### config.mk
export PLATFORM = ihp-sg13g2
export DESIGN_NAME = dll_lock_ctrl
export DESIGN_NICKNAME = d
export VERILOG_FILES = /design/src/rtl/dll_lock_ctrl.sv
export SDC_FILE = /design/constraint.sdc
export NUM_CORES = 1
export LEC_CHECK = 0
export BUFFER_PORTS_ARGS = -buffer_cell sg13g2_buf_2
export CORE_MARGIN = 24
export CORE_UTILIZATION = 37
export DETAILED_ROUTE_END_ITERATION = 8
export GPL_TIMING_DRIVEN = 0
export HOLD_SLACK_MARGIN = 0.1
export PLACE_DENSITY = 0.59
export SKIP_CTS_REPAIR_TIMING = 1
export SLEW_MARGIN = 20
export SYNTH_ARGS = -nofsm -noshare
export SYNTH_HDL_FRONTEND = slang
export SYNTH_SLANG_ARGS = --single-unit
export TNS_END_PERCENT = 1
### constraint.sdc
create_clock -name clk_ext -period 1.75 [get_ports clk_ext]
set_input_delay 0.35 -clock clk_ext [delete_from_list [all_inputs] [get_ports clk_ext]]
set_output_delay 0.35 -clock clk_ext [all_outputs]
set_load 0.01 [all_outputs]
### src/rtl/dll_lock_ctrl.sv
// dll_lock_ctrl: lock-acquisition and tracking controller for the DLL.
// Acquires the delay code by successive approximation, then tracks it
// +/-1 LSB from phase-detector lead/lag decisions with lock/unlock detection.
module dll_lock_ctrl #(
    parameter int CODE_W     = 10,
    parameter int SETTLE     = 4,
    parameter int LOCK_CNT   = 8,
    parameter int UNLOCK_CNT = 4
) (
    input  logic              clk_ext,
    input  logic              rst_n,
    input  logic              en,
    input  logic              start,
    input  logic [1:0]        M,
    input  logic [3:0]        N,
    input  logic              pd_valid,
    input  logic              pd_lead,
    output logic [CODE_W-1:0] Q,
    output logic [1:0]        Sel,
    output logic              locked,
    output logic              busy,
    output logic              err
);

    localparam int SW = (SETTLE > 1) ? $clog2(SETTLE) : 1;
    localparam int BW = (CODE_W > 1) ? $clog2(CODE_W) : 1;
    localparam int RW = $clog2(LOCK_CNT + 1);
    localparam int UW = $clog2(UNLOCK_CNT + 1);

    localparam logic [2:0] ST_IDLE       = 3'd0;
    localparam logic [2:0] ST_SAR_SETTLE = 3'd1;
    localparam logic [2:0] ST_SAR_WAIT   = 3'd2;
    localparam logic [2:0] ST_TRK_SETTLE = 3'd3;
    localparam logic [2:0] ST_TRK_WAIT   = 3'd4;

    localparam logic [1:0] SEL_GATE = 2'b10;
    localparam logic [1:0] SEL_EXT  = 2'b01;
    localparam logic [1:0] SEL_REC  = 2'b00;

    localparam logic [CODE_W-1:0] Q_MID  = {1'b1, {(CODE_W-1){1'b0}}};
    localparam logic [CODE_W-1:0] Q_MAX  = {CODE_W{1'b1}};
    localparam logic [CODE_W-1:0] Q_ONE  = {{(CODE_W-1){1'b0}}, 1'b1};
    localparam logic [SW-1:0]     CNT_LD = SW'(SETTLE - 1);
    localparam logic [BW-1:0]     BIT_TOP = BW'(CODE_W - 1);
    localparam logic [RW-1:0]     REV_LOCK = RW'(LOCK_CNT);
    localparam logic [UW-1:0]     SAME_UNLOCK = UW'(UNLOCK_CNT);

    logic [2:0]        state, state_nxt;
    logic [CODE_W-1:0] q_nxt;
    logic [1:0]        sel_nxt;
    logic              locked_nxt, err_nxt;
    logic [BW-1:0]     bit_idx, bit_nxt;
    logic [SW-1:0]     cnt, cnt_nxt;
    logic [RW-1:0]     rev, rev_nxt;
    logic [UW-1:0]     same, same_nxt;
    logic              prev_dir, prev_nxt;
    logic              have_prev, have_nxt;
    logic [1:0]        sh_m, sh_m_nxt;
    logic [3:0]        sh_n, sh_n_nxt;
    logic              cfg_chg;
    logic              reversal;
    logic [CODE_W-1:0] bit_mask;

    // Next-state and next-output computation for the whole controller.
    always_comb begin
        state_nxt  = state;
        q_nxt      = Q;
        sel_nxt    = Sel;
        locked_nxt = locked;
        err_nxt    = err;
        bit_nxt    = bit_idx;
        cnt_nxt    = cnt;
        rev_nxt    = rev;
        same_nxt   = same;
        prev_nxt   = prev_dir;
        have_nxt   = have_prev;
        sh_m_nxt   = sh_m;
        sh_n_nxt   = sh_n;

        cfg_chg  = (M != sh_m) || (N != sh_n);
        reversal = have_prev && (pd_lead != prev_dir);
        bit_mask = Q_ONE << bit_idx;

        if (!en) begin
            state_nxt  = ST_IDLE;
            sel_nxt    = SEL_GATE;
            locked_nxt = 1'b0;
        end else if ((state == ST_IDLE && start) || (state != ST_IDLE && cfg_chg)) begin
            // A config change while busy restarts exactly like a start.
            sh_m_nxt   = M;
            sh_n_nxt   = N;
            q_nxt      = Q_MID;
            bit_nxt    = BIT_TOP;
            err_nxt    = 1'b0;
            sel_nxt    = SEL_EXT;
            locked_nxt = 1'b0;
            cnt_nxt    = CNT_LD;
            rev_nxt    = '0;
            same_nxt   = '0;
            have_nxt   = 1'b0;
            state_nxt  = ST_SAR_SETTLE;
        end else begin
            case (state)
                ST_SAR_SETTLE: begin
                    if (cnt == '0) state_nxt = ST_SAR_WAIT;
                    else           cnt_nxt   = cnt - 1'b1;
                end
                ST_SAR_WAIT: begin
                    if (pd_valid) begin
                        if (!pd_lead) q_nxt = Q & ~bit_mask;
                        cnt_nxt = CNT_LD;
                        if (bit_idx != '0) begin
                            q_nxt     = q_nxt | (bit_mask >> 1);
                            bit_nxt   = bit_idx - 1'b1;
                            state_nxt = ST_SAR_SETTLE;
                        end else begin
                            rev_nxt   = '0;
                            same_nxt  = '0;
                            have_nxt  = 1'b0;
                            state_nxt = ST_TRK_SETTLE;
                        end
                    end
                end
                ST_TRK_SETTLE: begin
                    if (cnt == '0) state_nxt = ST_TRK_WAIT;
                    else           cnt_nxt   = cnt - 1'b1;
                end
                ST_TRK_WAIT: begin
                    if (pd_valid) begin
                        if (pd_lead) begin
                            if (Q == Q_MAX) err_nxt = 1'b1;
                            else            q_nxt   = Q + 1'b1;
                        end else begin
                            if (Q == '0) err_nxt = 1'b1;
                            else         q_nxt   = Q - 1'b1;
                        end
                        if (!reversal)            rev_nxt = '0;
                        else if (rev != REV_LOCK) rev_nxt = rev + 1'b1;
                        if (locked) begin
                            same_nxt = reversal ? '0 : same + 1'b1;
                            if (same_nxt == SAME_UNLOCK) begin
                                locked_nxt = 1'b0;
                                sel_nxt    = SEL_EXT;
                                rev_nxt    = '0;
                                same_nxt   = '0;
                            end
                        end else if (rev_nxt == REV_LOCK) begin
                            locked_nxt = 1'b1;
                            sel_nxt    = SEL_REC;
                            same_nxt   = '0;
                        end
                        prev_nxt  = pd_lead;
                        have_nxt  = 1'b1;
                        cnt_nxt   = CNT_LD;
                        state_nxt = ST_TRK_SETTLE;
                    end
                end
                default: begin
                    state_nxt = ST_IDLE;
                end
            endcase
        end
    end

    // State and output registers with synchronous active-low reset.
    always_ff @(posedge clk_ext) begin
        if (!rst_n) begin
            state     <= ST_IDLE;
            Q         <= Q_MID;
            Sel       <= SEL_GATE;
            locked    <= 1'b0;
            busy      <= 1'b0;
            err       <= 1'b0;
            bit_idx   <= BIT_TOP;
            cnt       <= '0;
            rev       <= '0;
            same      <= '0;
            prev_dir  <= 1'b0;
            have_prev <= 1'b0;
            sh_m      <= '0;
            sh_n      <= '0;
        end else begin
            state     <= state_nxt;
            Q         <= q_nxt;
            Sel       <= sel_nxt;
            locked    <= locked_nxt;
            busy      <= (state_nxt != ST_IDLE);
            err       <= err_nxt;
            bit_idx   <= bit_nxt;
            cnt       <= cnt_nxt;
            rev       <= rev_nxt;
            same      <= same_nxt;
            prev_dir  <= prev_nxt;
            have_prev <= have_nxt;
            sh_m      <= sh_m_nxt;
            sh_n      <= sh_n_nxt;
        end
    end

endmodule

### ihp-sg13g2_excerpts/config.mk
# Some lines of ihp-sg13g2/config.mk
# The design's config.mk overrides what is set with ?=.
export DONT_USE_CELLS += \
sg13g2_lgcp_1 \
sg13g2_sighold \
sg13g2_slgcp_1 \
sg13g2_dfrbp_2
export CORE_MARGIN ?= 17.5
export PLACE_DENSITY ?= 0.65
export MIN_ROUTING_LAYER    ?= Metal2
export MAX_ROUTING_LAYER    ?= Metal5
### ihp-sg13g2_excerpts/tech.lef
# Some lines of ihp-sg13g2/lef/sg13g2_tech.lef
LAYER Metal2
  TYPE ROUTING ;
  DIRECTION VERTICAL ;
  PITCH 0.48 ;
  WIDTH 0.20 ;
END Metal2
LAYER Metal3
  TYPE ROUTING ;
  DIRECTION HORIZONTAL ;
  PITCH 0.42 ;
  WIDTH 0.20 ;
END Metal3
LAYER Metal4
  TYPE ROUTING ;
  DIRECTION VERTICAL ;
  PITCH 0.48 ;
  WIDTH 0.20 ;
END Metal4
LAYER Metal5
  TYPE ROUTING ;
  DIRECTION HORIZONTAL ;
  PITCH 0.42 ;
  WIDTH 0.20 ;
END Metal5
# Some lines of ihp-sg13g2/lef/sg13g2_stdcell.lef
SITE CoreSite
  CLASS CORE ;
  SIZE 0.48 BY 3.78 ;
END CoreSite
### ihp-sg13g2_excerpts/setRC.tcl
# Some lines of ihp-sg13g2/setRC.tcl
# kohm/um and pF/um, for estimates until the routed wires are extracted.
set_layer_rc -layer Metal2 -resistance 2.53519E-03 -capacitance 1.69121E-04
set_layer_rc -layer Metal3 -resistance 1.54329E-03 -capacitance 1.82832E-04
set_layer_rc -layer Metal4 -resistance 6.31424E-04 -capacitance 1.66454E-04
set_layer_rc -layer Metal5 -resistance 6.84051E-04 -capacitance 8.57431E-05
set_wire_rc -signal -resistance 2.07259E-03 -capacitance 1.73072E-04
set_wire_rc -clock -resistance 2.48603E-03 -capacitance 1.44812E-04
### ihp-sg13g2_excerpts/cells.lib
/* An excerpt, not the whole library; the values are those that the flow read. It holds, for a
   selection of cell families, the type with the most total area after synthesis. It also covers
   part of the worst setup path after synthesis. Delay tables are given for some arcs of that path,
   cut to the rows and columns near its slews and loads. Of an arc's conditions, only those that set
   its delay on the path are kept. Everything else is left out. */
/* ihp-sg13g2/lib/sg13g2_stdcell_typ_1p20V_25C.lib */
library (sg13g2_stdcell_typ_1p20V_25C) {
  delay_model : table_lookup;
  capacitive_load_unit (1,pf);
  leakage_power_unit : "1pW";
  time_unit : "1ns";
  voltage_unit : "1V";
  input_threshold_pct_fall : 50;
  input_threshold_pct_rise : 50;
  nom_temperature : 25;
  nom_voltage : 1.2;
  output_threshold_pct_fall : 50;
  output_threshold_pct_rise : 50;
  slew_lower_threshold_pct_fall : 20;
  slew_lower_threshold_pct_rise : 20;
  slew_upper_threshold_pct_fall : 80;
  slew_upper_threshold_pct_rise : 80;
  operating_conditions (sg13g2_stdcell_typ_1p20V_25C) {
    process : 1;
    temperature : 25;
    voltage : 1.2;
  }
  lu_table_template (TIMING_DELAY_7x7ds1) {
    variable_1 : input_net_transition;
    variable_2 : total_output_net_capacitance;
  }
  cell (sg13g2_a21o_2) {
    area : 14.5152;
    pin (X) {
      direction : "output";
      function : "((A1*A2)+B1)";
      timing () {
        related_pin : "A1";
        timing_sense : positive_unate;
        timing_type : combinational;
        when : "!B1";
        cell_rise (TIMING_DELAY_7x7ds1) {
          index_1 ("0.174, 0.3294, 0.6408");
          index_2 ("0.001, 0.0468");
          values ( \
            "0.15128, 0.230672", \
            "0.191153, 0.274413", \
            "0.247527, 0.33768" \
          );
        }
      }
    }
    pin (A1) {
      direction : "input";
      capacitance : 0.00289873;
      rise_capacitance : 0.00286464;
      fall_capacitance : 0.00293283;
    }
    pin (A2) {
      direction : "input";
      capacitance : 0.00289238;
      rise_capacitance : 0.00291945;
      fall_capacitance : 0.00286531;
    }
    pin (B1) {
      direction : "input";
      capacitance : 0.00274853;
      rise_capacitance : 0.00279527;
      fall_capacitance : 0.00270179;
    }
  }
  cell (sg13g2_a21oi_1) {
    area : 9.072;
    cell_leakage_power : 114.477;
    pin (Y) {
      direction : "output";
      function : "!((A1*A2)+B1)";
      timing () {
        related_pin : "B1";
        timing_sense : negative_unate;
        timing_type : combinational;
        when : "(A1 * !A2)";
        cell_fall (TIMING_DELAY_7x7ds1) {
          index_1 ("0.0186, 0.0966");
          index_2 ("0.001, 0.0234");
          values ( \
            "0.0222611, 0.0743531", \
            "0.0440485, 0.120523" \
          );
        }
      }
    }
    pin (A1) {
      direction : "input";
      capacitance : 0.00301392;
      rise_capacitance : 0.00298592;
      fall_capacitance : 0.00304192;
    }
    pin (A2) {
      direction : "input";
      capacitance : 0.00304949;
      rise_capacitance : 0.00309582;
      fall_capacitance : 0.00300316;
    }
    pin (B1) {
      direction : "input";
      capacitance : 0.00287829;
      rise_capacitance : 0.0029488;
      fall_capacitance : 0.00280779;
    }
  }
  cell (sg13g2_a221oi_1) {
    area : 14.5152;
    pin (Y) {
      direction : "output";
      function : "!((A1*A2)+(B1*B2)+C1)";
      timing () {
        related_pin : "B2";
        timing_sense : negative_unate;
        timing_type : combinational;
        when : "(A1 * !A2 * B1 * !C1)";
        cell_rise (TIMING_DELAY_7x7ds1) {
          index_1 ("0.0186, 0.0966, 0.174");
          index_2 ("0.001, 0.0234");
          values ( \
            "0.107336, 0.3069", \
            "0.136267, 0.33759", \
            "0.157489, 0.364341" \
          );
        }
      }
    }
    pin (A1) {
      direction : "input";
      capacitance : 0.00296655;
      rise_capacitance : 0.00294125;
      fall_capacitance : 0.00299185;
    }
    pin (A2) {
      direction : "input";
      capacitance : 0.00300247;
      rise_capacitance : 0.00305076;
      fall_capacitance : 0.00295419;
    }
    pin (B1) {
      direction : "input";
      capacitance : 0.00292453;
      rise_capacitance : 0.00291621;
      fall_capacitance : 0.00293285;
    }
    pin (B2) {
      direction : "input";
      capacitance : 0.00302059;
      rise_capacitance : 0.00308525;
      fall_capacitance : 0.00295594;
    }
    pin (C1) {
      direction : "input";
      capacitance : 0.0028559;
      rise_capacitance : 0.00293337;
      fall_capacitance : 0.00277843;
    }
  }
  cell (sg13g2_and3_1) {
    area : 12.7008;
    pin (X) {
      direction : "output";
      function : "(A*B*C)";
      timing () {
        related_pin : "A";
        timing_sense : positive_unate;
        timing_type : combinational;
        cell_rise (TIMING_DELAY_7x7ds1) {
          index_1 ("0.0186, 0.0966");
          index_2 ("0.001, 0.0234");
          values ( \
            "0.0899004, 0.165508", \
            "0.1217, 0.197818" \
          );
        }
      }
    }
    pin (A) {
      direction : "input";
      capacitance : 0.00253572;
      rise_capacitance : 0.0025286;
      fall_capacitance : 0.00254283;
    }
    pin (B) {
      direction : "input";
      capacitance : 0.00251441;
      rise_capacitance : 0.00255653;
      fall_capacitance : 0.00247229;
    }
    pin (C) {
      direction : "input";
      capacitance : 0.00252248;
      rise_capacitance : 0.00257661;
      fall_capacitance : 0.00246835;
    }
  }
  cell (sg13g2_buf_4) {
    area : 14.5152;
    pin (X) {
      direction : "output";
      function : "A";
      timing () {
        related_pin : "A";
        timing_sense : positive_unate;
        timing_type : combinational;
        cell_rise (TIMING_DELAY_7x7ds1) {
          index_1 ("0.0186, 0.0966");
          index_2 ("0.001, 0.0936, 0.156");
          values ( \
            "0.0708627, 0.146472, 0.190494", \
            "0.112562, 0.189354, 0.233147" \
          );
        }
      }
    }
    pin (A) {
      direction : "input";
      capacitance : 0.00370215;
      rise_capacitance : 0.0038592;
      fall_capacitance : 0.00354511;
    }
  }
  cell (sg13g2_dfrbpq_1) {
    area : 48.9888;
    cell_leakage_power : 510.516;
    pin (Q) {
      direction : "output";
      function : "IQ";
    }
    pin (CLK) {
      direction : "input";
      capacitance : 0.00276968;
      rise_capacitance : 0.00296935;
      fall_capacitance : 0.00253673;
    }
    pin (D) {
      direction : "input";
      capacitance : 0.00141962;
      rise_capacitance : 0.00140953;
      fall_capacitance : 0.00142972;
    }
    pin (RESET_B) {
      direction : "input";
      capacitance : 0.00508666;
      rise_capacitance : 0.00509659;
      fall_capacitance : 0.00507838;
    }
    ff (IQ,IQN) {
      clear : "RESET_B'";
      clocked_on : "CLK";
      next_state : "D";
    }
  }
  cell (sg13g2_nor4_2) {
    area : 21.7728;
    pin (Y) {
      direction : "output";
      function : "!(A+B+C+D)";
      timing () {
        related_pin : "A";
        timing_sense : negative_unate;
        timing_type : combinational;
        cell_rise (TIMING_DELAY_7x7ds1) {
          index_1 ("0.0186, 0.0966, 0.174");
          index_2 ("0.001, 0.0468, 0.078");
          values ( \
            "0.111204, 0.386114, 0.570494", \
            "0.13666, 0.41212, 0.597162", \
            "0.153314, 0.431654, 0.616906" \
          );
        }
      }
    }
    pin (A) {
      direction : "input";
      capacitance : 0.00575888;
      rise_capacitance : 0.00569235;
      fall_capacitance : 0.0058254;
    }
    pin (B) {
      direction : "input";
      capacitance : 0.00571716;
      rise_capacitance : 0.00569981;
      fall_capacitance : 0.0057345;
    }
    pin (C) {
      direction : "input";
      capacitance : 0.00567206;
      rise_capacitance : 0.00570015;
      fall_capacitance : 0.00564397;
    }
    pin (D) {
      direction : "input";
      capacitance : 0.00553397;
      rise_capacitance : 0.00571868;
      fall_capacitance : 0.00534926;
    }
  }
  cell (sg13g2_o21ai_1) {
    area : 9.072;
    cell_leakage_power : 126.64;
    pin (Y) {
      direction : "output";
      function : "!((A1+A2)*B1)";
    }
    pin (A1) {
      direction : "input";
      capacitance : 0.00337155;
      rise_capacitance : 0.00346418;
      fall_capacitance : 0.00327892;
    }
    pin (A2) {
      direction : "input";
      capacitance : 0.0033406;
      rise_capacitance : 0.00352754;
      fall_capacitance : 0.00315366;
    }
    pin (B1) {
      direction : "input";
      capacitance : 0.00320963;
      rise_capacitance : 0.00329962;
      fall_capacitance : 0.00311964;
    }
  }
  cell (sg13g2_xor2_1) {
    area : 14.5152;
    pin (X) {
      direction : "output";
      function : "(A^B)";
      timing () {
        related_pin : "B";
        timing_sense : positive_unate;
        timing_type : combinational;
        when : "!A";
        cell_fall (TIMING_DELAY_7x7ds1) {
          index_1 ("0.0186, 0.0966");
          index_2 ("0.001, 0.0234");
          values ( \
            "0.0809645, 0.141876", \
            "0.112178, 0.174534" \
          );
        }
      }
    }
    pin (A) {
      direction : "input";
      capacitance : 0.00574527;
      rise_capacitance : 0.00581365;
      fall_capacitance : 0.00567688;
    }
    pin (B) {
      direction : "input";
      capacitance : 0.00513561;
      rise_capacitance : 0.00521677;
      fall_capacitance : 0.00505445;
    }
  }
}
# == Cells and area after synthesis, for the excerpt's cell types ==
# synth_cells_by_type
cell_type,count,area_um2
dfrbpq_1,39,1910.6
o21ai_1,45,408.2
a21oi_1,42,381.0
xor2_1,8,116.1
and3_1,7,88.9
a221oi_1,3,43.5
nor4_2,2,43.5
buf_4,2,29.0
a21o_2,1,14.5
other types (25),231,2066.2
all cells,380,5101.7

# == Cell delays on the worst setup path before layout ==
# Ideal clock, no wire load.
# synth_launch
kind,in2reg
port_arrival_ns,0.3500
# synth_arcs
cell_type,arc,edges,input_transition_ns,fanout,load_cap_pF,arc_delay_ns,out_arrival_ns
xor2_1,B->X,fall->fall,0.0000,1,0.0058,0.0866,0.4366
nor4_2,A->Y,fall->rise,0.0568,7,0.0262,0.2753,0.7119
a21o_2,A1->X,rise->rise,0.2783,5,0.0164,0.2056,0.9175
and3_1,A->X,rise->rise,0.0580,1,0.0039,0.1156,1.0331
buf_4,A->X,rise->rise,0.0361,9,0.0290,0.1032,1.1363
a21oi_1,B1->Y,rise->fall,0.0463,1,0.0030,0.0353,1.1716
a221oi_1,B2->Y,fall->rise,0.0540,1,0.0014,0.1241,1.2957
# synth_path_end
arrival_ns,1.2957
t_required_ns,1.6117
path_slack_ns,0.3160

==> impl_metrics.env <==
export IMPL_worstSkewPairLatency_ns=0.24
export IMPL_syn_area_mm2=0.005102
export IMPL_max_freq_mhz=585.9
export IMPL_cts_sinks=39
export IMPL_wl_metal3_um=5003
export IMPL_report_final_slew_viol_count=0
export IMPL_required_ns=1.82
export IMPL_num_tap_cells=0
export IMPL_drc=0
export IMPL_firstDrtPassIters=5
export IMPL_p_int_w=0.001480
export IMPL_highest_layer="Metal5"
export IMPL_finalClockSkew_ns=0.01448
export IMPL_cap_violations=0
export IMPL_cp_slowest_cell="dfrbpq_1"
export IMPL_grtUsageTotal_pct=6.077
export IMPL_hold_violations=0
export IMPL_synth_area_per_cell_um2=13.43
export IMPL_cts_made_buffers=9
export IMPL_die_w_um=165.4
export IMPL_fin_crit_ns=1.707
export IMPL_hpwl_um=9235
export IMPL_worst_path_largest_cell_delay_ns=0.19
export IMPL_fillers=861
export IMPL_grt_pass1_vias=2913
export IMPL_yosysTopAreaCell="dfrbpq_1"
export IMPL_setup_viol=0
export IMPL_antenna_found_initial=0
export IMPL_hold_class="reg -> reg"
export IMPL_drive_above_1_share_pct=13.46
export IMPL_core_mm2=0.01328
export IMPL_synth_seq_cells=39
export IMPL_initial_core_util_pct=38.42
export IMPL_grt_pass1_wl_um=18600
export IMPL_path_cells="buf_4 > buf_4 > and4_1 > buf_8 > nand4_1 > nand3_1 > and3_1 > buf_4 > buf_8 > a21oi_1 > a221oi_1"
export IMPL_drtAntennaViolNets=0
export IMPL_io_pins=27
export IMPL_p_per_area_mw_per_mm2=303.2
export IMPL_gp_congestion=0.4613
export IMPL_via_count=3018
export IMPL_fin_crit_sh_pct=97.52
export IMPL_pwr_share_seq_pct=67.0
export IMPL_status="finished, final reports clean"
export IMPL_worstPathMaxFanout=8
export IMPL_grt_max_degree=9
export IMPL_dominantRegCellSynth="dfrbpq_1"
export IMPL_utilization_pct=45.45
export IMPL_cts_tree="built"
export IMPL_crit_type="reg -> reg"
export IMPL_dpl_cell_area_mm2=0.005792
export IMPL_crit_arrival_ns=1.77
export IMPL_n_antenna_cell=0
export IMPL_multi_input_comb_area_mm2=0.002892
export IMPL_seq_area_frac_synth_pct=37.45
export IMPL_synth_cell_types=34
export IMPL_power_share_switching_pct=19.10
export IMPL_power_switching_w=0.0003495
export IMPL_end_kind="register"
export IMPL_yosys_cell_count_top_type="o21ai_1"
export IMPL_stdcell_area_mm2=0.006037
export IMPL_rows=30
export IMPL_drt_initial_drc_count=186
export IMPL_wl_um=11770
export IMPL_clkTransAtPathRegs_ns=0.04
export IMPL_nets=496
export IMPL_syn_instance_count=380
export IMPL_vdd_ir_drop_max_mv=5.847
export IMPL_tightest_slew_ns=0.3527
export IMPL_p_comb_share_pct=10.6
export IMPL_htreeDepth=3
export IMPL_rsz0062_at_grt="true"
export IMPL_maxSlewHeadroom_pct=85.93
export IMPL_clkPwrFrac_pct=22.4
export IMPL_drt_vias_per_instance=6.248
export IMPL_dieArea_mm2=0.02737
export IMPL_cts_buffer_depth=2
export IMPL_synth_top_cells_by_count="o21ai_1 (45), a21oi_1 (42), nand2_1 (40), dfrbpq_1 (39), nor2_1 (36)"
export IMPL_wl_per_cell_um=24.36
export IMPL_areaGrowthSynthToFinish_pct=18.31
export IMPL_synth_top_area_share_pct=37.45
export IMPL_gr_total_overflow=0
export IMPL_yosysWarningCount=1
export IMPL_cts_root_buf="buf_4"
export IMPL_ys_top_cells_by_area="dfrbpq_1 (37%), o21ai_1 (8.0%), a21oi_1 (7.5%), nand2_1 (5.7%), nor2_1 (5.1%)"
export IMPL_regArea_mm2=0.001911
export IMPL_path_common_cell="buf_4"
export IMPL_startpoint_type="register"
export IMPL_fp_dieH_um=165.4
export IMPL_portBuffers=24
export IMPL_p_leak_nw=468.1
export IMPL_route_metal4_wl_um=650
export IMPL_drv_fanout=0
export IMPL_wl_metal2_um=6097
[cell usage in the layout (no fill, tap or decap), types with 7 or more instances in the layout]
cell type	Yosys	final
a21oi_1	42	42
a22oi_1	11	11
and3_1	7	7
buf_1	10	34
buf_2	6	34
buf_4	2	12
dfrbpq_1	39	39
inv_1	18	19
nand2_1	40	40
nand2b_1	8	8
nand3_1	16	16
nand4_1	9	9
nor2_1	36	35
nor2b_1	13	13
nor3_1	19	18
nor4_1	9	7
o21ai_1	45	45
tiehi	1	39
xor2_1	8	8
[through the flow]
step,cells,total power [W],setup slack (ns),hold slack (ns),setup TNS (ns)
2_1_floorplan,418,0.001363,0.3160,0.2495,0
3_3_place_gp,442,0.001416,-0.1122,0.2609,-0.1626
3_5_place_dp,469,0.001428,-0.3257,0.2638,-1.805
4_1_cts,479,0.001841,-0.2074,0.2760,-0.7062
5_1_grt,483,0.001908,-0.04376,0.2886,-0.04376
6_report,483,0.001830,0.04333,0.2711,0
[logic make-up after synthesis]
group	after synthesis	share of synthesized area, %
buf+inv	39	6.366
flops	39	37.45
simple gates	181	32.11
other cells	1	0.1423
xor+xnor	10	2.845
compound gates	110	21.08
[critical path, delay by kind of cell (launching register included)]
kind / cells / cell delay [ns]
compound gates: 2 / 0.21
buf+inv: 5 / 0.49
flops: 1 / 0.19
simple gates: 4 / 0.66
[power groups by stage]
stage	clock (W)	sequential, W	combinational, W
5_1_grt	0.000464	0.00123	0.000218
3_3_place_gp	0	0.00124	0.000172
6_report	0.000409	0.00123	0.000194
3_5_place_dp	0	0.00124	0.000186
2_1_floorplan	0	0.00124	0.000119
4_1_cts	0.000427	0.00123	0.000187
[layout make-up]
class | instances | share of cell area (%)
multi-input cells | 301 | 47.91
flip-flops and latches | 39 | 31.65
repair buffers | 55 | 7.875
tie cells | 39 | 4.689
plain buffers | 21 | 3.998
clock buffers | 9 | 2.164
inverters | 18 | 1.623
clock inverters | 1 | 0.09017
[worst paths after layout]
path / to / slack [ns] / cells after the start / from
setup / recovery: Q[0] / 0.04 / 11 / Q[1]
hold / removal: same[2] / 0.27 / 2 / same[2]
setup reg to reg: Q[0] / 0.04 / 11 / Q[1]
hold reg to reg: same[2] / 0.27 / 2 / same[2]
[state kept, by name (all words and copies together) (netlist names)]
register / flops
rev: 4
locked: 1
sh_m: 2
sh_n: 4
prev_dir: 1
Sel: 2
Q: 10
state: 3
bit_idx: 4
err: 1
same: 3
have_prev: 1
cnt: 2
busy: 1
[metal layers]
layer | track usage, % | up-vias
Metal1 | - | 1538
Metal5 | 0 | -
Metal2 | 15.38 | 1359
Metal3 | 9.458 | 117
Metal4 | 0.1513 | 4
Power figures use the tool's default switching activity.
